Note: the PDK is modified. The flow below ran on IHP SG13G2 with a modified .lib file, in which the cells' delays, pin capacitances and power were randomly rescaled. The results are therefore not those of the original IHP SG13G2. The other PDK files (.lef, .gds, wire RC) are unchanged.

$ cat src/rtl/alu_pkg.sv
`default_nettype none
// ============================================================================
// Module      : alu_pkg
// Description : Shared types for the ALU sequencer: operator encoding,
//               operator class helpers and the buffered-op entry record.
// Revision    : 1.0 - initial release
// ============================================================================
package alu_pkg;

   localparam int unsigned XLEN    = 32;
   localparam int unsigned REG_AW  = 5;
   localparam int unsigned SHAMT_W = 5;

   typedef enum logic [3:0] {
      ADD, SUB, SRA, SRL, SLL, XOR, OR, AND,
      SLT, LT, SLTU, LTU, GE, GEU, EQ, NE
   } alu_op;

   typedef struct packed {
      alu_op               op;
      logic [XLEN-1:0]     a;
      logic [XLEN-1:0]     b;
      logic [REG_AW-1:0]   rd;
   } alu_seq_entry_t;

   // Shifts only honour the low five bits of operand B
   function automatic logic is_shift(input alu_op op);
      return op inside {SLL, SRL, SRA};
   endfunction

   // Set-on-compare ops write a 0/1 value to the register file
   function automatic logic is_setcmp(input alu_op op);
      return op inside {SLT, SLTU};
   endfunction

   // Branch compares produce a condition only, no register write
   function automatic logic is_branch(input alu_op op);
      return op inside {LT, LTU, GE, GEU, EQ, NE};
   endfunction

endpackage
`default_nettype wire

$ cat src/rtl/alu_seq_fifo.sv
`default_nettype none
// ============================================================================
// Module      : alu_seq_fifo
// Description : Synchronous FIFO of decoded ALU operations. Push and pop may
//               share an edge, including while full.
// Revision    : 1.0 - initial release
// ============================================================================
module alu_seq_fifo
   import alu_pkg::*;
#(
   parameter int unsigned DEPTH = 2
) (
   input  logic           clk_i,
   input  logic           rst_ni,
   input  logic           push_i,
   input  alu_seq_entry_t push_data_i,
   output logic           full_o,
   input  logic           pop_i,
   output alu_seq_entry_t pop_data_o,
   output logic           empty_o
);

   localparam int unsigned AW = $clog2(DEPTH);

   // Pointers carry one wrap bit to tell full from empty
   logic [AW:0]    wptr_q, wptr_d;
   logic [AW:0]    rptr_q, rptr_d;
   alu_seq_entry_t mem_q [DEPTH];
   alu_seq_entry_t mem_d [DEPTH];
   logic           do_push;
   logic           do_pop;

   assign empty_o    = (wptr_q == rptr_q);
   assign full_o     = (wptr_q[AW] != rptr_q[AW]) &&
                       (wptr_q[AW-1:0] == rptr_q[AW-1:0]);
   assign do_pop     = pop_i && !empty_o;
   assign do_push    = push_i && (!full_o || do_pop);
   assign pop_data_o = mem_q[rptr_q[AW-1:0]];

   // Next storage and pointer values for this edge's push/pop
   always_comb begin
      mem_d  = mem_q;
      wptr_d = wptr_q;
      rptr_d = rptr_q;
      if (do_push) begin
         mem_d[wptr_q[AW-1:0]] = push_data_i;
         wptr_d                = wptr_q + (AW+1)'(1);
      end
      if (do_pop) begin
         rptr_d = rptr_q + (AW+1)'(1);
      end
   end

   // Storage and pointer registers
   always_ff @(posedge clk_i or negedge rst_ni) begin
      if (!rst_ni) begin
         wptr_q <= '0;
         rptr_q <= '0;
         mem_q  <= '{default: '0};
      end else begin
         wptr_q <= wptr_d;
         rptr_q <= rptr_d;
         mem_q  <= mem_d;
      end
   end

endmodule
`default_nettype wire

$ cat src/rtl/alu_sequencer.sv
`default_nettype none
// ============================================================================
// Module      : alu_sequencer
// Description : Issues decoded ops to the ALU with a one-cycle request pulse,
//               waits a fixed settle time, normalises the result and hands it
//               to writeback. Define ALU_SEQ_OPBUF_EN to place a FIFO_DEPTH
//               entry op buffer in front of the sequencer.
// Revision    : 1.0 - initial release
// ============================================================================
module alu_sequencer
   import alu_pkg::*;
#(
   parameter int unsigned SETTLE_CYCLES = 2,
   parameter int unsigned FIFO_DEPTH    = 2
) (
   input  logic              clk_i,
   input  logic              rst_ni,
   input  logic              in_valid_i,
   output logic              in_ready_o,
   input  alu_op             in_op_i,
   input  logic [XLEN-1:0]   in_a_i,
   input  logic [XLEN-1:0]   in_b_i,
   input  logic [REG_AW-1:0] in_rd_i,
   output logic              req_o,
   output alu_op             operator_o,
   output logic [XLEN-1:0]   op_a_o,
   output logic [XLEN-1:0]   op_b_o,
   input  logic [XLEN-1:0]   result_i,
   output logic              out_valid_o,
   input  logic              out_ready_i,
   output logic [XLEN-1:0]   out_data_o,
   output logic [REG_AW-1:0] out_rd_o,
   output logic              out_we_o,
   output logic              out_branch_o
);

   localparam int unsigned      CNT_W    = $clog2(SETTLE_CYCLES + 1);
   localparam logic [CNT_W-1:0] CNT_LOAD = CNT_W'(SETTLE_CYCLES);
   localparam logic [CNT_W-1:0] CNT_ONE  = CNT_W'(1);

   if (SETTLE_CYCLES < 1) begin : g_bad_settle
      $error("alu_sequencer: SETTLE_CYCLES must be at least 1");
   end
   if ((FIFO_DEPTH < 2) || ((FIFO_DEPTH & (FIFO_DEPTH - 1)) != 0)) begin : g_bad_depth
      $error("alu_sequencer: FIFO_DEPTH must be a power of two, at least 2");
   end

   typedef enum logic [1:0] {
      IDLE  = 2'd0,
      ISSUE = 2'd1,
      WAIT  = 2'd2,
      HOLD  = 2'd3
   } state_t;

   state_t              state_q,      state_d;
   logic [CNT_W-1:0]    cnt_q,        cnt_d;
   alu_op               operator_q,   operator_d;
   logic [XLEN-1:0]     op_a_q,       op_a_d;
   logic [XLEN-1:0]     op_b_q,       op_b_d;
   logic [REG_AW-1:0]   rd_q,         rd_d;
   logic                setcmp_q,     setcmp_d;
   logic                branch_q,     branch_d;
   logic [XLEN-1:0]     out_data_q,   out_data_d;
   logic [REG_AW-1:0]   out_rd_q,     out_rd_d;
   logic                out_we_q,     out_we_d;
   logic                out_branch_q, out_branch_d;

   alu_seq_entry_t      in_entry;
   alu_seq_entry_t      src_entry;
   logic                src_valid;
   logic                load;

   assign in_entry = '{op: in_op_i, a: in_a_i, b: in_b_i, rd: in_rd_i};

`ifdef ALU_SEQ_OPBUF_EN
   logic fifo_full;
   logic fifo_empty;

   alu_seq_fifo #(
      .DEPTH (FIFO_DEPTH)
   ) u_fifo (
      .clk_i       (clk_i),
      .rst_ni      (rst_ni),
      .push_i      (in_valid_i && in_ready_o),
      .push_data_i (in_entry),
      .full_o      (fifo_full),
      .pop_i       (load),
      .pop_data_o  (src_entry),
      .empty_o     (fifo_empty)
   );

   assign src_valid  = !fifo_empty;
   assign in_ready_o = !fifo_full;
`else
   // Without a buffer, ops go straight into the operand registers
   assign src_entry  = in_entry;
   assign src_valid  = in_valid_i;
   assign in_ready_o = (state_q == IDLE) || ((state_q == HOLD) && out_ready_i);
`endif

   assign req_o        = (state_q == ISSUE);
   assign out_valid_o  = (state_q == HOLD);
   assign operator_o   = operator_q;
   assign op_a_o       = op_a_q;
   assign op_b_o       = op_b_q;
   assign out_data_o   = out_data_q;
   assign out_rd_o     = out_rd_q;
   assign out_we_o     = out_we_q;
   assign out_branch_o = out_branch_q;

   // Next-state, operand load and result capture
   always_comb begin
      state_d      = state_q;
      cnt_d        = cnt_q;
      operator_d   = operator_q;
      op_a_d       = op_a_q;
      op_b_d       = op_b_q;
      rd_d         = rd_q;
      setcmp_d     = setcmp_q;
      branch_d     = branch_q;
      out_data_d   = out_data_q;
      out_rd_d     = out_rd_q;
      out_we_d     = out_we_q;
      out_branch_d = out_branch_q;
      load         = 1'b0;

      case (state_q)
         IDLE: begin
            load = src_valid;
         end
         ISSUE: begin
            state_d = WAIT;
         end
         WAIT: begin
            if (cnt_q == CNT_ONE) begin
               out_rd_d = rd_q;
               if (branch_q) begin
                  out_data_d   = '0;
                  out_we_d     = 1'b0;
                  out_branch_d = result_i[XLEN-1];
               end else if (setcmp_q) begin
                  out_data_d   = {{(XLEN-1){1'b0}}, result_i[XLEN-1]};
                  out_we_d     = 1'b1;
                  out_branch_d = 1'b0;
               end else begin
                  out_data_d   = result_i;
                  out_we_d     = 1'b1;
                  out_branch_d = 1'b0;
               end
               state_d = HOLD;
            end else begin
               cnt_d = cnt_q - CNT_ONE;
            end
         end
         HOLD: begin
            if (out_ready_i) begin
               state_d = IDLE;
               load    = src_valid;
            end
         end
         default: begin
            state_d = IDLE;
         end
      endcase

      // Operand registers only change on a load from IDLE or HOLD
      if (load) begin
         operator_d = src_entry.op;
         op_a_d     = src_entry.a;
         op_b_d     = is_shift(src_entry.op) ?
                      {{(XLEN-SHAMT_W){1'b0}}, src_entry.b[SHAMT_W-1:0]} :
                      src_entry.b;
         rd_d       = src_entry.rd;
         setcmp_d   = is_setcmp(src_entry.op);
         branch_d   = is_branch(src_entry.op);
         cnt_d      = CNT_LOAD;
         state_d    = ISSUE;
      end
   end

   // State, operand and result registers
   always_ff @(posedge clk_i or negedge rst_ni) begin
      if (!rst_ni) begin
         state_q      <= IDLE;
         cnt_q        <= '0;
         operator_q   <= ADD;
         op_a_q       <= '0;
         op_b_q       <= '0;
         rd_q         <= '0;
         setcmp_q     <= 1'b0;
         branch_q     <= 1'b0;
         out_data_q   <= '0;
         out_rd_q     <= '0;
         out_we_q     <= 1'b0;
         out_branch_q <= 1'b0;
      end else begin
         state_q      <= state_d;
         cnt_q        <= cnt_d;
         operator_q   <= operator_d;
         op_a_q       <= op_a_d;
         op_b_q       <= op_b_d;
         rd_q         <= rd_d;
         setcmp_q     <= setcmp_d;
         branch_q     <= branch_d;
         out_data_q   <= out_data_d;
         out_rd_q     <= out_rd_d;
         out_we_q     <= out_we_d;
         out_branch_q <= out_branch_d;
      end
   end

endmodule
`default_nettype wire

$ cat config.mk
export PLATFORM = ihp-sg13g2
export DESIGN_NAME = alu_sequencer
export DESIGN_NICKNAME = d
export VERILOG_FILES = /design/src/rtl/alu_pkg.sv /design/src/rtl/alu_seq_fifo.sv /design/src/rtl/alu_sequencer.sv
export SDC_FILE = /design/constraint.sdc
export NUM_CORES = 1
export LEC_CHECK = 0
export ABC_AREA = 1
export BUFFER_PORTS_ARGS = -buffer_cell sg13g2_buf_2
export CORE_MARGIN = 18
export CORE_UTILIZATION = 49
export CTS_CLUSTER_SIZE = 8
export DETAILED_ROUTE_END_ITERATION = 10
export GPL_TIMING_DRIVEN = 0
export HOLD_SLACK_MARGIN = 0.02
export LIB_FILES = /design/modified/sg13g2_stdcell_typ_1p20V_25C.lib
export PLACE_DENSITY = 0.8
export SYNTH_ARGS = -nofsm -noshare
export SYNTH_HDL_FRONTEND = slang
export SYNTH_SLANG_ARGS = --single-unit
$ cat constraint.sdc
create_clock -name clk_i -period 0.9 [get_ports clk_i]
set_input_delay 0.135 -clock clk_i [delete_from_list [all_inputs] [get_ports clk_i]]
set_output_delay 0.135 -clock clk_i [all_outputs]
set_load 0.02 [all_outputs]
$ cat ihp-sg13g2_excerpts/config.mk
# From ihp-sg13g2/config.mk (excerpt)
# A value set with ?= is a default, which the design's own settings replace.
export DONT_USE_CELLS += \
sg13g2_lgcp_1 \
sg13g2_sighold \
sg13g2_slgcp_1 \
sg13g2_dfrbp_2
export IO_PLACER_V ?= Metal2
export IO_PLACER_H ?= Metal3
export CORE_MARGIN ?= 17.5
export PLACE_DENSITY ?= 0.65
export MIN_ROUTING_LAYER    ?= Metal2
export MAX_ROUTING_LAYER    ?= Metal5
$ cat ihp-sg13g2_excerpts/tech.lef
# From ihp-sg13g2/lef/sg13g2_tech.lef (excerpt)
LAYER Metal1
  TYPE ROUTING ;
  DIRECTION HORIZONTAL ;
  PITCH 0.42 ;
  WIDTH 0.16 ;
END Metal1
LAYER Metal2
  TYPE ROUTING ;
  DIRECTION VERTICAL ;
  PITCH 0.48 ;
  WIDTH 0.20 ;
END Metal2
LAYER Metal3
  TYPE ROUTING ;
  DIRECTION HORIZONTAL ;
  PITCH 0.42 ;
  WIDTH 0.20 ;
END Metal3
LAYER Metal4
  TYPE ROUTING ;
  DIRECTION VERTICAL ;
  PITCH 0.48 ;
  WIDTH 0.20 ;
END Metal4
LAYER Metal5
  TYPE ROUTING ;
  DIRECTION HORIZONTAL ;
  PITCH 0.42 ;
  WIDTH 0.20 ;
END Metal5
# From ihp-sg13g2/lef/sg13g2_stdcell.lef (excerpt)
SITE CoreSite
  CLASS CORE ;
  SIZE 0.48 BY 3.78 ;
END CoreSite
$ cat ihp-sg13g2_excerpts/setRC.tcl
# From ihp-sg13g2/setRC.tcl (excerpt)
# kohm/um and pF/um, for estimates until the routed wires are extracted.
set_layer_rc -layer Metal2 -resistance 2.53519E-03 -capacitance 1.69121E-04
set_layer_rc -layer Metal3 -resistance 1.54329E-03 -capacitance 1.82832E-04
set_layer_rc -layer Metal4 -resistance 6.31424E-04 -capacitance 1.66454E-04
set_layer_rc -layer Metal5 -resistance 6.84051E-04 -capacitance 8.57431E-05
set_wire_rc -signal -resistance 2.07259E-03 -capacitance 1.73072E-04
set_wire_rc -clock -resistance 2.48603E-03 -capacitance 1.44812E-04
$ cat ihp-sg13g2_excerpts/modified/cells.lib
/* modified .lib: these are not the original PDK's values */
/* Excerpt of the modified library that the flow read. It holds, for a selection of cell families,
   the type with the most instances after synthesis of the first run. It also covers part of the
   worst setup path after layout of the first run. Delay tables are given for some arcs of that
   path, cut to the rows and columns near its slews and loads. Further tables are examples, with
   their first few index points only. Other cells, attributes and tables are omitted. */
/* /design/modified/sg13g2_stdcell_typ_1p20V_25C.lib (modified) */
library (sg13g2_stdcell_typ_1p20V_25C) {
  delay_model : table_lookup;
  capacitive_load_unit (1,pf);
  leakage_power_unit : "1pW";
  time_unit : "1ns";
  voltage_unit : "1V";
  input_threshold_pct_fall : 50;
  input_threshold_pct_rise : 50;
  nom_voltage : 1.2;
  output_threshold_pct_fall : 50;
  output_threshold_pct_rise : 50;
  slew_lower_threshold_pct_fall : 20;
  slew_lower_threshold_pct_rise : 20;
  slew_upper_threshold_pct_fall : 80;
  slew_upper_threshold_pct_rise : 80;
  power_lut_template (POWER_7x7ds1) {
    variable_1 : input_transition_time;
    variable_2 : total_output_net_capacitance;
  }
  lu_table_template (TIMING_DELAY_7x7ds1) {
    variable_1 : input_net_transition;
    variable_2 : total_output_net_capacitance;
  }
  power_lut_template (passive_POWER_7x1ds1) {
    variable_1 : input_transition_time;
  }
  cell (sg13g2_a21oi_1) {
    area : 9.072;
    cell_leakage_power : 120.201;
    pin (Y) {
      direction : "output";
      function : "!((A1*A2)+B1)";
      timing () {
        related_pin : "A1";
        timing_sense : negative_unate;
        timing_type : combinational;
        cell_rise (TIMING_DELAY_7x7ds1) {
          index_1 ("0.0186, 0.0966, 0.174");
          index_2 ("0.001, 0.0234");
          values ( \
            "0.0295534, 0.112583", \
            "0.0457681, 0.133032", \
            "0.0546441, 0.150225" \
          );
        }
      }
    }
    pin (A1) {
      direction : "input";
      capacitance : 0.00349615;
    }
    pin (A2) {
      direction : "input";
      capacitance : 0.00353741;
    }
    pin (B1) {
      direction : "input";
      capacitance : 0.00333882;
    }
  }
  cell (sg13g2_buf_1) {
    area : 7.2576;
    cell_leakage_power : 205.19;
    pin (X) {
      direction : "output";
      function : "A";
      timing () {
        related_pin : "A";
        timing_sense : positive_unate;
        timing_type : combinational;
        cell_rise (TIMING_DELAY_7x7ds1) {
          index_1 ("0.0186, 0.0966, 0.174, 0.3294");
          index_2 ("0.001, 0.0234, 0.039");
          values ( \
            "0.0372757, 0.0864863, 0.119168", \
            "0.0622307, 0.111921, 0.144656", \
            "0.077841, 0.128084, 0.160757", \
            "0.099681, 0.152028, 0.184639" \
          );
        }
      }
    }
    pin (A) {
      direction : "input";
      capacitance : 0.00251236;
    }
  }
  cell (sg13g2_buf_2) {
    area : 9.072;
    pin (X) {
      direction : "output";
      function : "A";
      timing () {
        related_pin : "A";
        timing_sense : positive_unate;
        timing_type : combinational;
        cell_rise (TIMING_DELAY_7x7ds1) {
          index_1 ("0.0186, 0.0966");
          index_2 ("0.001, 0.0468");
          values ( \
            "0.0420512, 0.0946515", \
            "0.0701313, 0.123542" \
          );
        }
        cell_fall (TIMING_DELAY_7x7ds1) {
          index_1 ("0.0186, 0.0966, 0.174");
          index_2 ("0.001, 0.0468, 0.078");
          values ( \
            "0.0457858, 0.091926, 0.11828", \
            "0.0729965, 0.120112, 0.146529", \
            "0.0908865, 0.13943, 0.165962" \
          );
        }
      }
    }
    pin (A) {
      direction : "input";
      capacitance : 0.00290738;
    }
  }
  cell (sg13g2_dfrbpq_1) {
    area : 48.9888;
    cell_leakage_power : 684.091;
    pin (Q) {
      direction : "output";
      function : "IQ";
      timing () {
        related_pin : "CLK";
        timing_sense : non_unate;
        timing_type : rising_edge;
        cell_rise (TIMING_DELAY_7x7ds1) {
          index_1 ("0.0186, 0.0966");
          index_2 ("0.001, 0.0234, 0.039");
          values ( \
            "0.142244, 0.201616, 0.241034", \
            "0.176434, 0.236329, 0.275852" \
          );
        }
      }
    }
    pin (CLK) {
      direction : "input";
      capacitance : 0.00265889;
      internal_power () {
        rise_power (passive_POWER_7x1ds1) {
          index_1 ("0.0186, 0.0966, 0.174");
          values ( \
            "0.0145818, 0.0140719, 0.0141067" \
          );
        }
      }
    }
    pin (D) {
      direction : "input";
      capacitance : 0.00136284;
    }
    pin (RESET_B) {
      direction : "input";
      capacitance : 0.00488319;
    }
    ff (IQ,IQN) {
      clear : "RESET_B'";
      clocked_on : "CLK";
      next_state : "D";
    }
  }
  cell (sg13g2_dlygate4sd3_1) {
    area : 16.3296;
    pin (X) {
      direction : "output";
      function : "A";
      timing () {
        related_pin : "A";
        timing_sense : positive_unate;
        timing_type : combinational;
        cell_fall (TIMING_DELAY_7x7ds1) {
          index_1 ("0.0186, 0.0966, 0.174");
          index_2 ("0.001, 0.0234");
          values ( \
            "0.269198, 0.327789", \
            "0.301556, 0.36013", \
            "0.328663, 0.387284" \
          );
        }
      }
    }
    pin (A) {
      direction : "input";
      capacitance : 0.00166694;
    }
  }
  cell (sg13g2_inv_1) {
    area : 5.4432;
    cell_leakage_power : 74.9738;
    pin (Y) {
      direction : "output";
      function : "!(A)";
      timing () {
        related_pin : "A";
        timing_sense : negative_unate;
        timing_type : combinational;
        cell_rise (TIMING_DELAY_7x7ds1) {
          index_1 ("0.0186, 0.0966, 0.174");
          index_2 ("0.001, 0.0234, 0.039");
          values ( \
            "0.0164518, 0.0679175, 0.10251", \
            "0.0318667, 0.101903, 0.137874", \
            "0.0395674, 0.128824, 0.16899" \
          );
        }
      }
    }
    pin (A) {
      direction : "input";
      capacitance : 0.00237998;
    }
  }
  cell (sg13g2_nand2_1) {
    area : 7.2576;
    cell_leakage_power : 172.241;
    pin (Y) {
      direction : "output";
      function : "!(A*B)";
      timing () {
        related_pin : "A";
        timing_sense : negative_unate;
        timing_type : combinational;
        cell_rise (TIMING_DELAY_7x7ds1) {
          index_1 ("0.0186, 0.0966, 0.174");
          index_2 ("0.001, 0.0234");
          values ( \
            "0.0199918, 0.0764371", \
            "0.0384609, 0.113971", \
            "0.0476778, 0.143711" \
          );
        }
      }
      internal_power () {
        related_pin : "B";
        rise_power (POWER_7x7ds1) {
          index_1 ("0.0186, 0.0966");
          index_2 ("0.001, 0.0234, 0.039");
          values ( \
            "0.00220587, 0.00237271, 0.0023448", \
            "0.00203336, 0.00221878, 0.00222465" \
          );
        }
      }
    }
    pin (A) {
      direction : "input";
      capacitance : 0.00259734;
    }
    pin (B) {
      direction : "input";
      capacitance : 0.00268031;
    }
  }
  cell (sg13g2_nor2_1) {
    area : 7.2576;
    cell_leakage_power : 128.531;
    pin (Y) {
      direction : "output";
      function : "!(A+B)";
      timing () {
        related_pin : "A";
        timing_sense : negative_unate;
        timing_type : combinational;
        cell_rise (TIMING_DELAY_7x7ds1) {
          index_1 ("0.0186, 0.0966");
          index_2 ("0.001, 0.0234");
          values ( \
            "0.0293635, 0.121042", \
            "0.0459274, 0.142828" \
          );
        }
      }
    }
    pin (A) {
      direction : "input";
      capacitance : 0.00316231;
    }
    pin (B) {
      direction : "input";
      capacitance : 0.00303582;
    }
  }
  cell (sg13g2_o21ai_1) {
    area : 9.072;
    cell_leakage_power : 197.558;
    pin (Y) {
      direction : "output";
      function : "!((A1+A2)*B1)";
      timing () {
        related_pin : "A1";
        timing_sense : negative_unate;
        timing_type : combinational;
        cell_rise (TIMING_DELAY_7x7ds1) {
          index_1 ("0.0186, 0.0966, 0.174");
          index_2 ("0.001, 0.0234, 0.039");
          values ( \
            "0.0414417, 0.138649, 0.20521", \
            "0.0591159, 0.15874, 0.225477", \
            "0.0706081, 0.175934, 0.242915" \
          );
        }
        cell_fall (TIMING_DELAY_7x7ds1) {
          index_1 ("0.0186, 0.0966, 0.174, 0.3294");
          index_2 ("0.001, 0.0234");
          values ( \
            "0.0287325, 0.0876581", \
            "0.0453916, 0.109464", \
            "0.0557293, 0.127905", \
            "0.0691114, 0.15782" \
          );
        }
      }
      internal_power () {
        related_pin : "B1";
        rise_power (POWER_7x7ds1) {
          index_1 ("0.0186, 0.0966");
          index_2 ("0.001, 0.0234, 0.039");
          values ( \
            "0.00217494, 0.00283448, 0.00282469", \
            "0.00197797, 0.00253137, 0.00258141" \
          );
        }
      }
    }
    pin (A1) {
      direction : "input";
      capacitance : 0.00289953;
    }
    pin (A2) {
      direction : "input";
      capacitance : 0.00287292;
    }
    pin (B1) {
      direction : "input";
      capacitance : 0.00276028;
    }
  }
  cell (sg13g2_xnor2_1) {
    area : 14.5152;
    cell_leakage_power : 225.93;
    pin (Y) {
      direction : "output";
      function : "!(A^B)";
      timing () {
        related_pin : "A";
        timing_sense : non_unate;
        timing_type : combinational;
        cell_rise (TIMING_DELAY_7x7ds1) {
          index_1 ("0.0186, 0.0966");
          index_2 ("0.001, 0.0234");
          values ( \
            "0.0369893, 0.126762", \
            "0.0557177, 0.148636" \
          );
        }
      }
    }
    pin (A) {
      direction : "input";
      capacitance : 0.00444121;
    }
    pin (B) {
      direction : "input";
      capacitance : 0.00401976;
    }
  }
}
(results with the modified .lib)
== Cells and area after synthesis of the first run, for the excerpt's cell types ==
{| class="wikitable"
|+ Instances and area
! cell type !! count !! total area (um^2)
|-
| o21ai_1 || 142 || 1288.2
|-
| dfrbpq_1 || 118 || 5780.7
|-
| inv_1 || 85 || 462.7
|-
| nand2_1 || 84 || 609.6
|-
| buf_1 || 13 || 94.3
|-
| buf_2 || 10 || 90.7
|-
| a21oi_1 || 9 || 81.6
|-
| nor2_1 || 7 || 50.8
|-
| xnor2_1 || 1 || 14.5
|-
| types not in the excerpt (9) || 50 || 567.9
|-
| all cells || 519 || 9041.2
|}

== Worst setup path after layout of the first run, arc by arc ==
Loads are pin plus wire capacitance. Wire resistance can move a delay away from a plain table lookup.

* Path type: input -> register
* Input arrival: 0.1350 ns

{| class="wikitable"
|+ Arc by arc
! cell type !! pins !! edges !! input wire delay (ns) !! slew at the input (ns) !! output load (pF) !! cell delay (ns)
|-
| dlygate4sd3_1 || A->X || fall->fall || 0.0001 || 0.0002 || 0.0102 || 0.2856
|-
| buf_2 || A->X || fall->fall || 0.0002 || 0.0435 || 0.0082 || 0.0617
|-
| o21ai_1 || A1->Y || fall->rise || 0.0001 || 0.0196 || 0.0035 || 0.0525
|-
| buf_2 || A->X || rise->rise || 0.0000 || 0.0434 || 0.0075 || 0.0585
|-
| buf_1 || A->X || rise->rise || 0.0000 || 0.0208 || 0.0378 || 0.1170
|-
| buf_1 || A->X || rise->rise || 0.0006 || 0.1196 || 0.0187 || 0.1060
|-
| buf_1 || A->X || rise->rise || 0.0003 || 0.0637 || 0.0387 || 0.1330
|-
| o21ai_1 || A1->Y || rise->fall || 0.0004 || 0.1221 || 0.0055 || 0.0621
|-
| o21ai_1 || A1->Y || fall->rise || 0.0000 || 0.0374 || 0.0063 || 0.0689
|}

* Arrival time: 1.0824 ns
* Data required time: 1.0943 ns
* Setup slack: 0.0120 ns

(results with the modified .lib)
==> impl_metrics.prom, run 1 <==
# TYPE chip_impl_metric gauge
chip_impl_metric{name="placement_rows",unit=""} 35
chip_impl_metric{name="final_replace_weighted_congestion",unit=""} 0.5727
chip_impl_metric{name="timing_worst_slew_pin_value",unit="ns"} 0.1811
chip_impl_metric{name="power.total",unit="mW"} 28.58
chip_impl_metric{name="grt_util_all_layers",unit=""} 0.1294
chip_impl_metric{name="timing.final.max_slew_violations",unit=""} 0
chip_impl_metric{name="cts_made_buffers",unit=""} 49
chip_impl_metric{name="netlist-cell-type-count",unit=""} 18
chip_impl_metric{name="post_layout_min_period",unit="ns"} 0.8880
chip_impl_info{name="failed_checks",value="fanout limit"} 1
chip_impl_info{name="timing.critical_path.to_type",value="flip-flop"} 1
chip_impl_metric{name="tapCellCount",unit=""} 0
chip_impl_metric{name="worstPathMaxFanout",unit=""} 8
chip_impl_metric{name="first_pass_iters",unit=""} 5
chip_impl_info{name="crit_path_start",value="in_op_i[1]"} 1
chip_impl_metric{name="cellPowerDensity",unit="mW/mm²"} 1986
chip_impl_metric{name="fanout_violations",unit=""} 1
chip_impl_info{name="crit_path_start_kind",value="input port"} 1
chip_impl_metric{name="dpl_cell_area",unit="mm²"} 0.01140
chip_impl_info{name="critical_path.endpoint",value="op_b_o[9]$_DFFE_PN0P_"} 1
chip_impl_info{name="synth_top_area_cell",value="dfrbpq_1"} 1
chip_impl_metric{name="finalNetCount",unit=""} 1066
chip_impl_metric{name="syn-num-nets",unit=""} 628
chip_impl_metric{name="antenna_found_initial",unit=""} 0
chip_impl_info{name="grt_setup_unrepaired",value="yes"} 1
chip_impl_metric{name="final_area",unit="mm²"} 0.01439
chip_impl_metric{name="timing.critical_path.required",unit="ns"} 1.09
chip_impl_metric{name="cts.reportedPaths.clkPinSlew",unit="ns"} 0.03
chip_impl_info{name="clock_tree.root_cell",value="buf_4"} 1
chip_impl_metric{name="initial_drt_markers",unit=""} 448
chip_impl_info{name="min-delay-path-class",value="input port to async pin"} 1
chip_impl_info{name="status",value="finished with violations"} 1
chip_impl_metric{name="fillerInstances",unit=""} 637
chip_impl_info{name="reg2reg_to",value="out_data_o[20]$_DFFE_PN0P_"} 1
chip_impl_metric{name="gr-total-overflow",unit=""} 0
chip_impl_info{name="dominantRegCellSynth",value="dfrbpq_1"} 1
chip_impl_metric{name="first_pass_grt_wire_length",unit="µm"} 42290
chip_impl_metric{name="first_global_vias",unit=""} 5572
chip_impl_metric{name="max-cap-violations",unit=""} 0
chip_impl_metric{name="place_hpwl",unit="µm"} 18520
chip_impl_metric{name="final_report_setup_violation_count",unit=""} 0
chip_impl_info{name="post-synth-top-count-cell",value="o21ai_1"} 1
chip_impl_metric{name="rr_worst_depth",unit=""} 10
chip_impl_metric{name="insertedDiodeCount",unit=""} 0
chip_impl_metric{name="timing.final.crit_share",unit=""} 0.9867
chip_impl_metric{name="initial_core_utilization",unit=""} 0.5049
chip_impl_metric{name="clockBufferDepth",unit=""} 3
chip_impl_metric{name="synthDominantCellAreaShare",unit=""} 0.6394
chip_impl_metric{name="area_growth_syn_to_layout",unit="%"} 59.12
chip_impl_info{name="crit-reg2reg-launch",value="state_q[0]$_DFFE_PN0P_"} 1
chip_impl_metric{name="fp.dieW",unit="µm"} 171.8
chip_impl_metric{name="die_h",unit="µm"} 171.8
chip_impl_metric{name="clock.fmax",unit="MHz"} 1126
chip_impl_metric{name="r2r_slack",unit="ns"} 0.02
chip_impl_metric{name="fraction_of_final_layout_cells_sized_beyond_drive_strength_1",unit=""} 0.3451
chip_impl_metric{name="syn-instance-count",unit=""} 519
chip_impl_metric{name="critical_path_arrival",unit="ns"} 1.08
chip_impl_metric{name="yosys_register_bits",unit=""} 118
chip_impl_metric{name="leakage_power_summed_over_all_cells",unit="nW"} 587.7
chip_impl_metric{name="numClockSinks",unit=""} 118
chip_impl_info{name="synth.top_cells.by_count",value="142 x o21ai_1, 118 x dfrbpq_1, 85 x inv_1, 84 x nand2_1, 32 x nand3_1"} 1
chip_impl_metric{name="placement.io_buffers",unit=""} 218
chip_impl_metric{name="hold_fails_final_rpt",unit=""} 0
chip_impl_metric{name="vdd_ir_drop_max",unit="V"} 0.04165
chip_impl_metric{name="clock_latency",unit="ns"} 0.32
chip_impl_metric{name="grt_start_max_net_pins",unit=""} 17
chip_impl_info{name="tritoncts_clock_tree",value="built"} 1
chip_impl_metric{name="yosys_warnings",unit=""} 1
chip_impl_metric{name="postRouteAntennaNets",unit=""} 0
chip_impl_metric{name="floorplan.die_area",unit="mm²"} 0.02953
chip_impl_metric{name="route.vias.total",unit=""} 5654
chip_impl_metric{name="finalWirelength",unit="µm"} 28700
chip_impl_metric{name="synth_sequential_area_ratio",unit=""} 0.6394
chip_impl_metric{name="detail_route.wl_per_cell",unit="µm"} 29.74
chip_impl_metric{name="post_synth.cell_area_avg",unit="µm²"} 17.42
chip_impl_metric{name="avgViaCountPerCell",unit=""} 5.859
chip_impl_metric{name="relSlewSlack",unit=""} 0.9278
chip_impl_metric{name="fin_skew",unit="ns"} 0.009824
chip_impl_metric{name="boundaryPins",unit=""} 219
chip_impl_metric{name="syn_area",unit="mm²"} 0.009041
chip_impl_info{name="synth_top_cells_by_area",value="dfrbpq_1 64%, o21ai_1 14%, nand2_1 6.7%"} 1
chip_impl_metric{name="placeableCoreArea",unit="mm²"} 0.01791
chip_impl_metric{name="post-route-drc-count",unit=""} 0
chip_impl_metric{name="ctsHtreeMaxLevel",unit=""} 5
chip_impl_info{name="critical_path_start_end_classification",value="input port to flip-flop"} 1
-- critical path: stages --
cell	delay, ns
dlygate4sd3_1	0.29
buf_2	0.06
o21ai_1	0.05
buf_2	0.06
buf_1	0.12
buf_1	0.11
buf_1	0.13
o21ai_1	0.06
o21ai_1	0.07
-- what timing repair did --
| action | CTS | global route |
|---|---|---|
| hold endpoints to repair | 110 | 0 |
| pin swaps | 2 | 3 |
| setup buffers | 5 | 3 |
| gates resized for setup | 20 | 30 |
| hold buffers | 108 | 0 |
| setup endpoints to repair | 85 | 83 |
-- area by class of cell --
class	count	area [µm²]	area share
Buffer	32	372.0	0.02585
Clock buffer	59	947.1	0.06583
Inverter	88	488.1	0.03393
Multi-Input combinational cell	281	2424	0.1685
Sequential cell	118	5784	0.4021
Timing Repair Buffer	387	4371	0.3038
-- flip-flops by register name, summed over array words and instances (netlist names), 2 cells and up --
name	count
op_b_o	32
out_rd_o	5
out_data_o	32
state_q	2
operator_o	4
rd_q	5
op_a_o	32
cnt_q	2
-- worst min path at each step --
| stage | slack (ns) | cells past startpoint | startpoint | to |
|---|---|---|---|---|
| final | 0.11 | 2 | rst_ni | op_a_o[9]$_DFFE_PN0P_ |
| after global routing | 0.09 | 2 | rst_ni | op_a_o[9]$_DFFE_PN0P_ |
| after CTS | 0.13 | 2 | rst_ni | op_a_o[9]$_DFFE_PN0P_ |
| after detailed placement | 0.23 | 2 | out_branch_o$_DFFE_PN0P_ | out_branch_o$_DFFE_PN0P_ |
| after global placement | 0.23 | 2 | out_branch_o$_DFFE_PN0P_ | out_branch_o$_DFFE_PN0P_ |
| after floorplan | 0.21 | 2 | in_a_i[0] | op_a_o[0]$_DFFE_PN0P_ |
-- layer usage --
layer	wire length, µm	vias to the layer above	track usage	share of wire
Metal5	57	-	0	0.0020
Metal4	1782	8	0.009749	0.062
Metal1	-	2651	-	-
Metal3	10680	281	0.1697	0.37
Metal2	16180	2714	0.3613	0.56
-- power breakdown --
part           switching (mW)  total (mW)  internal (mW)
Sequential              0.793        14.4           13.6
Combinational            4.16        8.38           4.21
Clock                    1.67        5.79           4.12
Total                    6.62        28.6           22.0
-- kinds of logic after synthesis --
family | Yosys count | synth area share
and+or+nand+nor | 128 | 0.1114
DFF | 118 | 0.6394
AOI/OAI and AO/OA | 152 | 0.1531
xor gates and xnor gates | 1 | 0.001605
buffers and inverters | 120 | 0.09452
-- placed cells by master (no fill, tap or decap), types with 9 or more instances in the layout --
| master | count |
|---|---|
| a21oi_1 | 9 |
| buf_1 | 53 |
| buf_2 | 243 |
| buf_4 | 45 |
| buf_8 | 29 |
| dfrbpq_1 | 116 |
| dlygate4sd3_1 | 108 |
| inv_1 | 83 |
| nand2_1 | 80 |
| nand3_1 | 32 |
| o21ai_1 | 142 |
-- per-stage QoR --
step	setup slack (ns)	TNS (ns)	utilization	instances	hold slack, ns
after floorplan	0.1723	0	-	519	0.2102
after global placement	-0.4816	-53.27	0.6153	737	0.2326
after detailed placement	-0.2663	-15.69	0.6368	790	0.2345
after CTS	0.007715	0	0.7936	962	0.1254
after global routing	-0.02881	-0.2410	0.8033	965	0.08606
final	0.01195	0	0.8033	965	0.1143
(Power assumes the default switching activity.)
==> inputs of run 2 (changes only) <==
CORE_MARGIN = 20   (was 18)
CORE_UTILIZATION = 53   (was 49)
CTS_BUF_LIST = sg13g2_buf_8 sg13g2_buf_16   (was default)
PLACE_DENSITY = 0.86   (was 0.8)
clock period = 1.1 ns   (was 0.9 ns; I/O delays follow)
(results with the modified .lib)
==> run 2 against run 1 <==
Effect of this change:
- core utilization up 4.2 points
- critical path depth up 1
- sequential power down 18%
- largest power group unchanged
- clock power up 39%
- total power down 9.1%
- register-to-register slack better by 0.05 ns
- die area down 1.4%
- the run still ends with fanout limit unresolved
- critical path type is now flip-flop to flip-flop
- clock-buffer cell count down 10
==> impl_metrics.prom, run 2 (synthesis results as in run 1) <==
# TYPE chip_impl_metric gauge
chip_impl_info{name="status",value="finished with violations"} 1
chip_impl_metric{name="postRouteAntennaNets",unit=""} 0
chip_impl_info{name="cpMostUsedCell",value="buf_8"} 1
chip_impl_metric{name="first_global_vias",unit=""} 5116
chip_impl_info{name="layout_commonest_cell",value="buf_2"} 1
chip_impl_metric{name="first_pass_grt_wire_length",unit="µm"} 38650
chip_impl_info{name="timing.critical_path.to_type",value="flip-flop"} 1
chip_impl_metric{name="timing.critical_path.required",unit="ns"} 1.25
chip_impl_metric{name="numClockSinks",unit=""} 118
chip_impl_metric{name="finalNetCount",unit=""} 996
chip_impl_metric{name="timing_worst_slew_pin_value",unit="ns"} 0.1793
chip_impl_metric{name="accumulated_negative_setup_slack",unit="ns"} 0
chip_impl_metric{name="place_hpwl",unit="µm"} 19230
chip_impl_metric{name="hold_fails_final_rpt",unit=""} 0
chip_impl_metric{name="post_layout_min_period",unit="ns"} 1.035
chip_impl_metric{name="placement.io_buffers",unit=""} 218
chip_impl_metric{name="tapCellCount",unit=""} 0
chip_impl_metric{name="final_area",unit="mm²"} 0.01371
chip_impl_metric{name="boundaryPins",unit=""} 219
chip_impl_metric{name="cts_made_buffers",unit=""} 49
chip_impl_metric{name="rr_worst_depth",unit=""} 10
chip_impl_info{name="min-delay-path-class",value="input port to flip-flop"} 1
chip_impl_metric{name="critical_path_arrival",unit="ns"} 1.19
chip_impl_metric{name="power.total",unit="mW"} 25.98
chip_impl_info{name="reg2reg_to",value="out_data_o[13]$_DFFE_PN0P_"} 1
chip_impl_metric{name="clock_latency",unit="ns"} 0.27
chip_impl_metric{name="wirelength_metal2",unit="µm"} 14200
chip_impl_metric{name="r2r_slack",unit="ns"} 0.07
chip_impl_metric{name="dpl_cell_area",unit="mm²"} 0.01141
chip_impl_metric{name="fin_hold_ws",unit="ns"} 0.02737
chip_impl_metric{name="leakage_power_summed_over_all_cells",unit="nW"} 483.8
chip_impl_metric{name="vdd_ir_drop_max",unit="V"} 0.1150
chip_impl_info{name="crit-reg2reg-launch",value="state_q[1]$_DFFE_PN0P_"} 1
chip_impl_metric{name="grt_util_all_layers",unit=""} 0.1206
chip_impl_metric{name="dp_worst_setup_slack",unit="ns"} -0.004337
chip_impl_info{name="cp_cell_sequence",value="inv_1, nor2_2, nand2_2, inv_2, buf_8, buf_2, buf_8, buf_1, nand3_1, o21ai_1"} 1
chip_impl_info{name="min_delay_src",value="in_a_i[16]"} 1
chip_impl_metric{name="layout_setup_ws",unit="ns"} 0.06516
chip_impl_metric{name="cellPowerDensity",unit="mW/mm²"} 1895
chip_impl_metric{name="fp.dieW",unit="µm"} 170.6
chip_impl_metric{name="avgViaCountPerCell",unit=""} 5.770
chip_impl_metric{name="ctsHtreeMaxLevel",unit=""} 5
chip_impl_metric{name="gr-total-overflow",unit=""} 0
chip_impl_metric{name="cts.reportedPaths.clkPinSlew",unit="ns"} 0.02
chip_impl_metric{name="finalNonFillerCells",unit=""} 895
chip_impl_metric{name="number_of_placed_instances_taps_included",unit=""} 791
chip_impl_metric{name="first_pass_iters",unit=""} 4
chip_impl_metric{name="initial_core_utilization",unit=""} 0.5572
chip_impl_info{name="tritoncts_clock_tree",value="built"} 1
chip_impl_metric{name="finalWirelength",unit="µm"} 26490
chip_impl_metric{name="wl_metal4",unit="µm"} 1345
chip_impl_metric{name="relSlewSlack",unit=""} 0.9285
chip_impl_metric{name="floorplan.die_area",unit="mm²"} 0.02911
chip_impl_metric{name="initial_drt_markers",unit=""} 320
chip_impl_info{name="clock_tree.root_cell",value="buf_8"} 1
chip_impl_metric{name="cp_num_buf_inv",unit=""} 6
chip_impl_metric{name="antenna_found_initial",unit=""} 0
chip_impl_metric{name="post-route-drc-count",unit=""} 0
chip_impl_metric{name="max-cap-violations",unit=""} 0
chip_impl_metric{name="worstPathMaxFanout",unit=""} 8
chip_impl_metric{name="placeableCoreArea",unit="mm²"} 0.01623
chip_impl_metric{name="clock.fmax",unit="MHz"} 966.3
chip_impl_metric{name="finish.utilization",unit=""} 0.8449
chip_impl_metric{name="final_report_setup_violation_count",unit=""} 0
chip_impl_metric{name="fin_skew",unit="ns"} 0.004193
chip_impl_metric{name="fraction_of_final_layout_cells_sized_beyond_drive_strength_1",unit=""} 0.3307
chip_impl_info{name="cell_with_the_biggest_individual_delay_on_the_critical_path",value="dfrbpq_1"} 1
chip_impl_info{name="layout.cells.most_common_list",value="231 x buf_2, 142 x o21ai_1, 118 x dfrbpq_1"} 1
chip_impl_metric{name="grt_start_max_net_pins",unit=""} 17
chip_impl_info{name="crit_path_start_kind",value="flip-flop"} 1
chip_impl_metric{name="timing.final.max_slew_violations",unit=""} 0
chip_impl_metric{name="min_path_cells",unit=""} 3
chip_impl_info{name="cp_top_family",value="buffers and inverters"} 1
chip_impl_metric{name="insertedDiodeCount",unit=""} 0
chip_impl_metric{name="critical-path-max-stage-delay",unit="ns"} 0.19
chip_impl_metric{name="die_h",unit="µm"} 170.6
chip_impl_info{name="grt_setup_unrepaired",value="no"} 1
chip_impl_metric{name="timing.final.crit_share",unit=""} 0.9408
chip_impl_metric{name="postCtsSetupRepairBufs",unit=""} 0
chip_impl_metric{name="route.vias.total",unit=""} 5164
chip_impl_info{name="failed_checks",value="fanout limit"} 1
chip_impl_info{name="holdPathEnd",value="op_a_o[16]$_DFFE_PN0P_"} 1
chip_impl_metric{name="fanout_violations",unit=""} 1
chip_impl_metric{name="detail_route.wl_per_cell",unit="µm"} 29.60
chip_impl_metric{name="placement_rows",unit=""} 33
chip_impl_metric{name="metal3WireLength",unit="µm"} 10940
chip_impl_info{name="topRoutingLayerUsed",value="Metal5"} 1
chip_impl_metric{name="clockBufferDepth",unit=""} 3
chip_impl_info{name="critical_path_start_end_classification",value="flip-flop to flip-flop"} 1
chip_impl_metric{name="area_growth_syn_to_layout",unit="%"} 51.64
chip_impl_metric{name="final_replace_weighted_congestion",unit=""} 0.6147
[run 2: cell count changes in the layout (fill, tap and decap cells not counted)]
| cell | previous run | this run |
|---|---|---|
| inv_2 | 5 | 3 |
| buf_8 | 29 | 39 |
| nor2_1 | 6 | 7 |
| buf_16 | 0 | 16 |
| dfrbpq_2 | 2 | 0 |
| nor2_2 | 2 | 1 |
| buf_4 | 45 | 3 |
| nand2_1 | 80 | 84 |
| dlygate4sd3_1 | 108 | 45 |
| dfrbpq_1 | 116 | 118 |
| buf_2 | 243 | 231 |
| nand2_2 | 5 | 1 |
| buf_1 | 53 | 64 |
| inv_1 | 83 | 95 |
[run 2: worst max-delay path by stage]
| stage | cells after the start | slack [ns] | end | startpoint |
|---|---|---|---|---|
| 2_1_floorplan | 7 | 0.37 | op_b_o[10]$_DFFE_PN0P_ | state_q[0]$_DFFE_PN0P_ |
| 3_3_place_gp | 1 | -0.29 | out_data_o[19]$_DFFE_PN0P_ | rst_ni |
| 3_5_place_dp | 9 | -0.004 | op_b_o[4]$_DFFE_PN0P_ | state_q[1]$_DFFE_PN0P_ |
| 4_1_cts | 10 | 0.01 | out_data_o[13]$_DFFE_PN0P_ | state_q[1]$_DFFE_PN0P_ |
| 5_1_grt | 9 | 0.003 | op_b_o[4]$_DFFE_PN0P_ | state_q[1]$_DFFE_PN0P_ |
| 6_report | 10 | 0.07 | out_data_o[13]$_DFFE_PN0P_ | state_q[1]$_DFFE_PN0P_ |
[run 2: layout make-up]
class / instances / area (µm²)
clock buffers: 49 / 1504
multi-input cells: 281 / 2406
plain buffers: 32 / 370.1
clock inverters: 10 / 54.43
flip-flops and latches: 118 / 5781
fillers: 537 / 2517
inverters: 88 / 484.4
repair buffers: 317 / 3110
[run 2: layer usage]
layer	GRT usage	vias up
Metal5	0	-
Metal4	0.004739	2
Metal3	0.1702	226
Metal2	0.3267	2420
Metal1	-	2516
[run 2: worst min-delay path: cells and delay by family]
family	cells	cell delay, ns
buf+inv	1	0.04
compound gates	1	0.02
simple gates	1	0.03
[run 2: timing repair]
action | in CTS | in global routing
endpoints found under the hold margin | 44 | 1
hold buffers | 44 | 1
gates resized for setup | 1 | 2
endpoints found under the setup margin | 2 | 17
pin swaps | 0 | 0
[run 2: power breakdown]
part	switching (mW)	total (mW)	internal, mW
Clock	1.76	8.02	6.26
Combinational	3.27	6.17	2.90
Sequential	0.638	11.8	11.2
Total	5.66	26.0	20.3
==> inputs of run 3 (changes only) <==
PLACE_DENSITY = 0.87   (was 0.86)
(results with the modified .lib)
==> run 3 against run 2 <==
Effect of this change:
- the flow still finishes with violations (fanout limit)
- critical path type unchanged
- highest routed layer unchanged
- clock power grew 1%
- sequential share of layout area down 1.6 points
- final area increased by 3.9%
- clock skew is 0.0016 ns higher
- worst hold slack improved by 0.0036 ns
- non-clock buffer count is 33 higher
- register-to-register slack is essentially flat
- total power grew 1.8%
- via count rose by 11%
==> impl_metrics.prom, run 3 (synthesis results as in run 1) <==
# TYPE chip_impl_metric gauge
chip_impl_info{name="status",value="finished with violations"} 1
chip_impl_info{name="failed_checks",value="fanout limit"} 1
chip_impl_metric{name="fraction_of_final_layout_cells_sized_beyond_drive_strength_1",unit=""} 0.3244
chip_impl_info{name="cp_cell_sequence",value="inv_1, nor2_2, nand2_2, inv_2, buf_8, buf_2, buf_8, buf_2, nand3_1, o21ai_1"} 1
chip_impl_metric{name="metal3WireLength",unit="µm"} 11840
chip_impl_metric{name="fin_skew",unit="ns"} 0.005795
chip_impl_metric{name="accumulated_negative_setup_slack",unit="ns"} 0
chip_impl_metric{name="critical-path-max-stage-delay",unit="ns"} 0.19
chip_impl_metric{name="initial_drt_markers",unit=""} 442
chip_impl_metric{name="avgViaCountPerCell",unit=""} 6.161
chip_impl_metric{name="relSlewSlack",unit=""} 0.9198
chip_impl_metric{name="finalWirelength",unit="µm"} 30530
chip_impl_metric{name="cp_num_buf_inv",unit=""} 6
chip_impl_metric{name="gr-total-overflow",unit=""} 0
chip_impl_metric{name="first_global_vias",unit=""} 5365
chip_impl_info{name="critical_path_start_end_classification",value="flip-flop to flip-flop"} 1
chip_impl_metric{name="die_h",unit="µm"} 170.6
chip_impl_info{name="crit_path_start_kind",value="flip-flop"} 1
chip_impl_metric{name="layout_setup_ws",unit="ns"} 0.05903
chip_impl_metric{name="first_pass_iters",unit=""} 4
chip_impl_metric{name="dp_worst_setup_slack",unit="ns"} -0.006695
chip_impl_info{name="layout.cells.most_common_list",value="236 x buf_2, 142 x o21ai_1, 118 x dfrbpq_1"} 1
chip_impl_metric{name="area_growth_syn_to_layout",unit="%"} 57.60
chip_impl_metric{name="cellPowerDensity",unit="mW/mm²"} 1857
chip_impl_metric{name="insertedDiodeCount",unit=""} 0
chip_impl_metric{name="post-route-drc-count",unit=""} 0
chip_impl_metric{name="wirelength_metal2",unit="µm"} 16000
chip_impl_metric{name="timing.critical_path.required",unit="ns"} 1.26
chip_impl_info{name="cell_with_the_biggest_individual_delay_on_the_critical_path",value="dfrbpq_1"} 1
chip_impl_metric{name="multiInputGateArea",unit="mm²"} 0.002406
chip_impl_metric{name="final_report_setup_violation_count",unit=""} 0
chip_impl_info{name="timing.critical_path.to_type",value="flip-flop"} 1
chip_impl_metric{name="finalNetCount",unit=""} 1029
chip_impl_metric{name="cts.reportedPaths.clkPinSlew",unit="ns"} 0.02
chip_impl_metric{name="storage_cell_area",unit="mm²"} 0.005781
chip_impl_metric{name="max-cap-violations",unit=""} 0
chip_impl_metric{name="timing_worst_slew_pin_value",unit="ns"} 0.2011
chip_impl_metric{name="fillerInstances",unit=""} 428
chip_impl_metric{name="placeableCoreArea",unit="mm²"} 0.01623
chip_impl_metric{name="final_area",unit="mm²"} 0.01425
chip_impl_metric{name="clock_latency",unit="ns"} 0.27
chip_impl_info{name="cp_top_family",value="buffers and inverters"} 1
chip_impl_metric{name="grt_util_all_layers",unit=""} 0.1328
chip_impl_metric{name="ctsHtreeMaxLevel",unit=""} 5
chip_impl_metric{name="timing.final.crit_share",unit=""} 0.9463
chip_impl_metric{name="cts_made_buffers",unit=""} 49
chip_impl_metric{name="numClockSinks",unit=""} 118
chip_impl_metric{name="fanout_violations",unit=""} 1
chip_impl_metric{name="hold_fails_final_rpt",unit=""} 0
chip_impl_metric{name="vdd_ir_drop_max",unit="V"} 0.02087
chip_impl_metric{name="critical_path_arrival",unit="ns"} 1.20
chip_impl_metric{name="route.vias.total",unit=""} 5717
chip_impl_info{name="tritoncts_clock_tree",value="built"} 1
chip_impl_info{name="layout_commonest_cell",value="buf_2"} 1
chip_impl_metric{name="dpl_cell_area",unit="mm²"} 0.01141
chip_impl_metric{name="antenna_found_initial",unit=""} 0
chip_impl_metric{name="fp.dieW",unit="µm"} 170.6
chip_impl_metric{name="clockBufferDepth",unit=""} 3
chip_impl_info{name="clock_tree.root_cell",value="buf_8"} 1
chip_impl_metric{name="placement_rows",unit=""} 33
chip_impl_metric{name="detail_route.wl_per_cell",unit="µm"} 32.90
chip_impl_metric{name="post_layout_min_period",unit="ns"} 1.041
chip_impl_metric{name="tapCellCount",unit=""} 0
chip_impl_metric{name="first_pass_grt_wire_length",unit="µm"} 42130
chip_impl_info{name="min-delay-path-class",value="input port to flip-flop"} 1
chip_impl_metric{name="initial_core_utilization",unit=""} 0.5572
chip_impl_metric{name="floorplan.die_area",unit="mm²"} 0.02911
chip_impl_metric{name="leakage_power_summed_over_all_cells",unit="nW"} 481.6
chip_impl_metric{name="timing.final.max_slew_violations",unit=""} 0
chip_impl_info{name="topRoutingLayerUsed",value="Metal5"} 1
chip_impl_metric{name="placement.io_buffers",unit=""} 218
chip_impl_metric{name="boundaryPins",unit=""} 219
chip_impl_metric{name="grt_start_max_net_pins",unit=""} 17
chip_impl_metric{name="postRouteAntennaNets",unit=""} 0
chip_impl_metric{name="final_replace_weighted_congestion",unit=""} 0.6009
chip_impl_metric{name="worstPathMaxFanout",unit=""} 8
chip_impl_metric{name="wl_metal4",unit="µm"} 2608
chip_impl_metric{name="place_hpwl",unit="µm"} 18920
chip_impl_metric{name="clock.fmax",unit="MHz"} 960.6
## run 3: cell count changes in the layout (fill, tap and decap cells not counted), sizes merged
cell and change:
dlygate4sd3 +32, buf +1
## run 3: area by class of cell
cell class,instances,area share
Buffer,32,0.02598
Clock buffer,49,0.1056
Timing Repair Buffer,350,0.2561
Inverter,88,0.03400
Sequential cell,118,0.4057
Multi-Input combinational cell,281,0.1689
Clock inverter,10,0.003820
## run 3: timing repair
action,CTS,global route
hold buffers,68,9
resized for setup,1,6
pin swaps,0,1
endpoints found under the hold margin,68,9
setup buffers,0,1
endpoints found under the setup margin,6,39
## run 3: routing by layer
layer / global-route usage / vias to the layer above
Metal2: 0.3656 / 2732
Metal1: - / 2578
Metal5: 0 / -
Metal3: 0.1829 / 393
Metal4: 0.005529 / 14
## run 3: power by group
group          switching [mW]  internal, mW
Sequential              0.720          11.2
Clock                    1.83          6.26
Combinational            3.47          3.02
Total                    6.02          20.4
## run 3: final timing paths
check,startpoint,end,slack [ns],depth (start not counted)
max,state_q[1]$_DFFE_PN0P_,out_data_o[5]$_DFFE_PN0P_,0.06,10
min,in_a_i[1],op_a_o[1]$_DFFE_PN0P_,0.03,3
max reg2reg,state_q[1]$_DFFE_PN0P_,out_data_o[5]$_DFFE_PN0P_,0.06,10
min reg2reg,rd_q[4]$_DFFE_PN0P_,rd_q[4]$_DFFE_PN0P_,0.24,2
max in group asynchronous,rst_ni,op_b_o[8]$_DFFE_PN0P_,0.25,6
min in group asynchronous,rst_ni,op_a_o[9]$_DFFE_PN0P_,0.30,3
## run 3: per-stage QoR
stage | util | hold slack, ns | total power [mW] | cells
after CTS | 0.8678 | 0.02004 | 25.98 | 918
after detailed placement | 0.7032 | 0.2357 | 17.68 | 791
final | 0.8781 | 0.03101 | 26.46 | 928
after floorplan | - | 0.2269 | 14.72 | 519
after global routing | 0.8781 | 0.02049 | 27.22 | 928
after global placement | 0.6791 | 0.2316 | 17.19 | 737
## run 3: tightest hold or removal path, delay by kind of cell
kind	cells	cell delay, ns
buffers and inverters	1	0.04
AOI/OAI and AO/OA	1	0.03
and+or+nand+nor	1	0.03
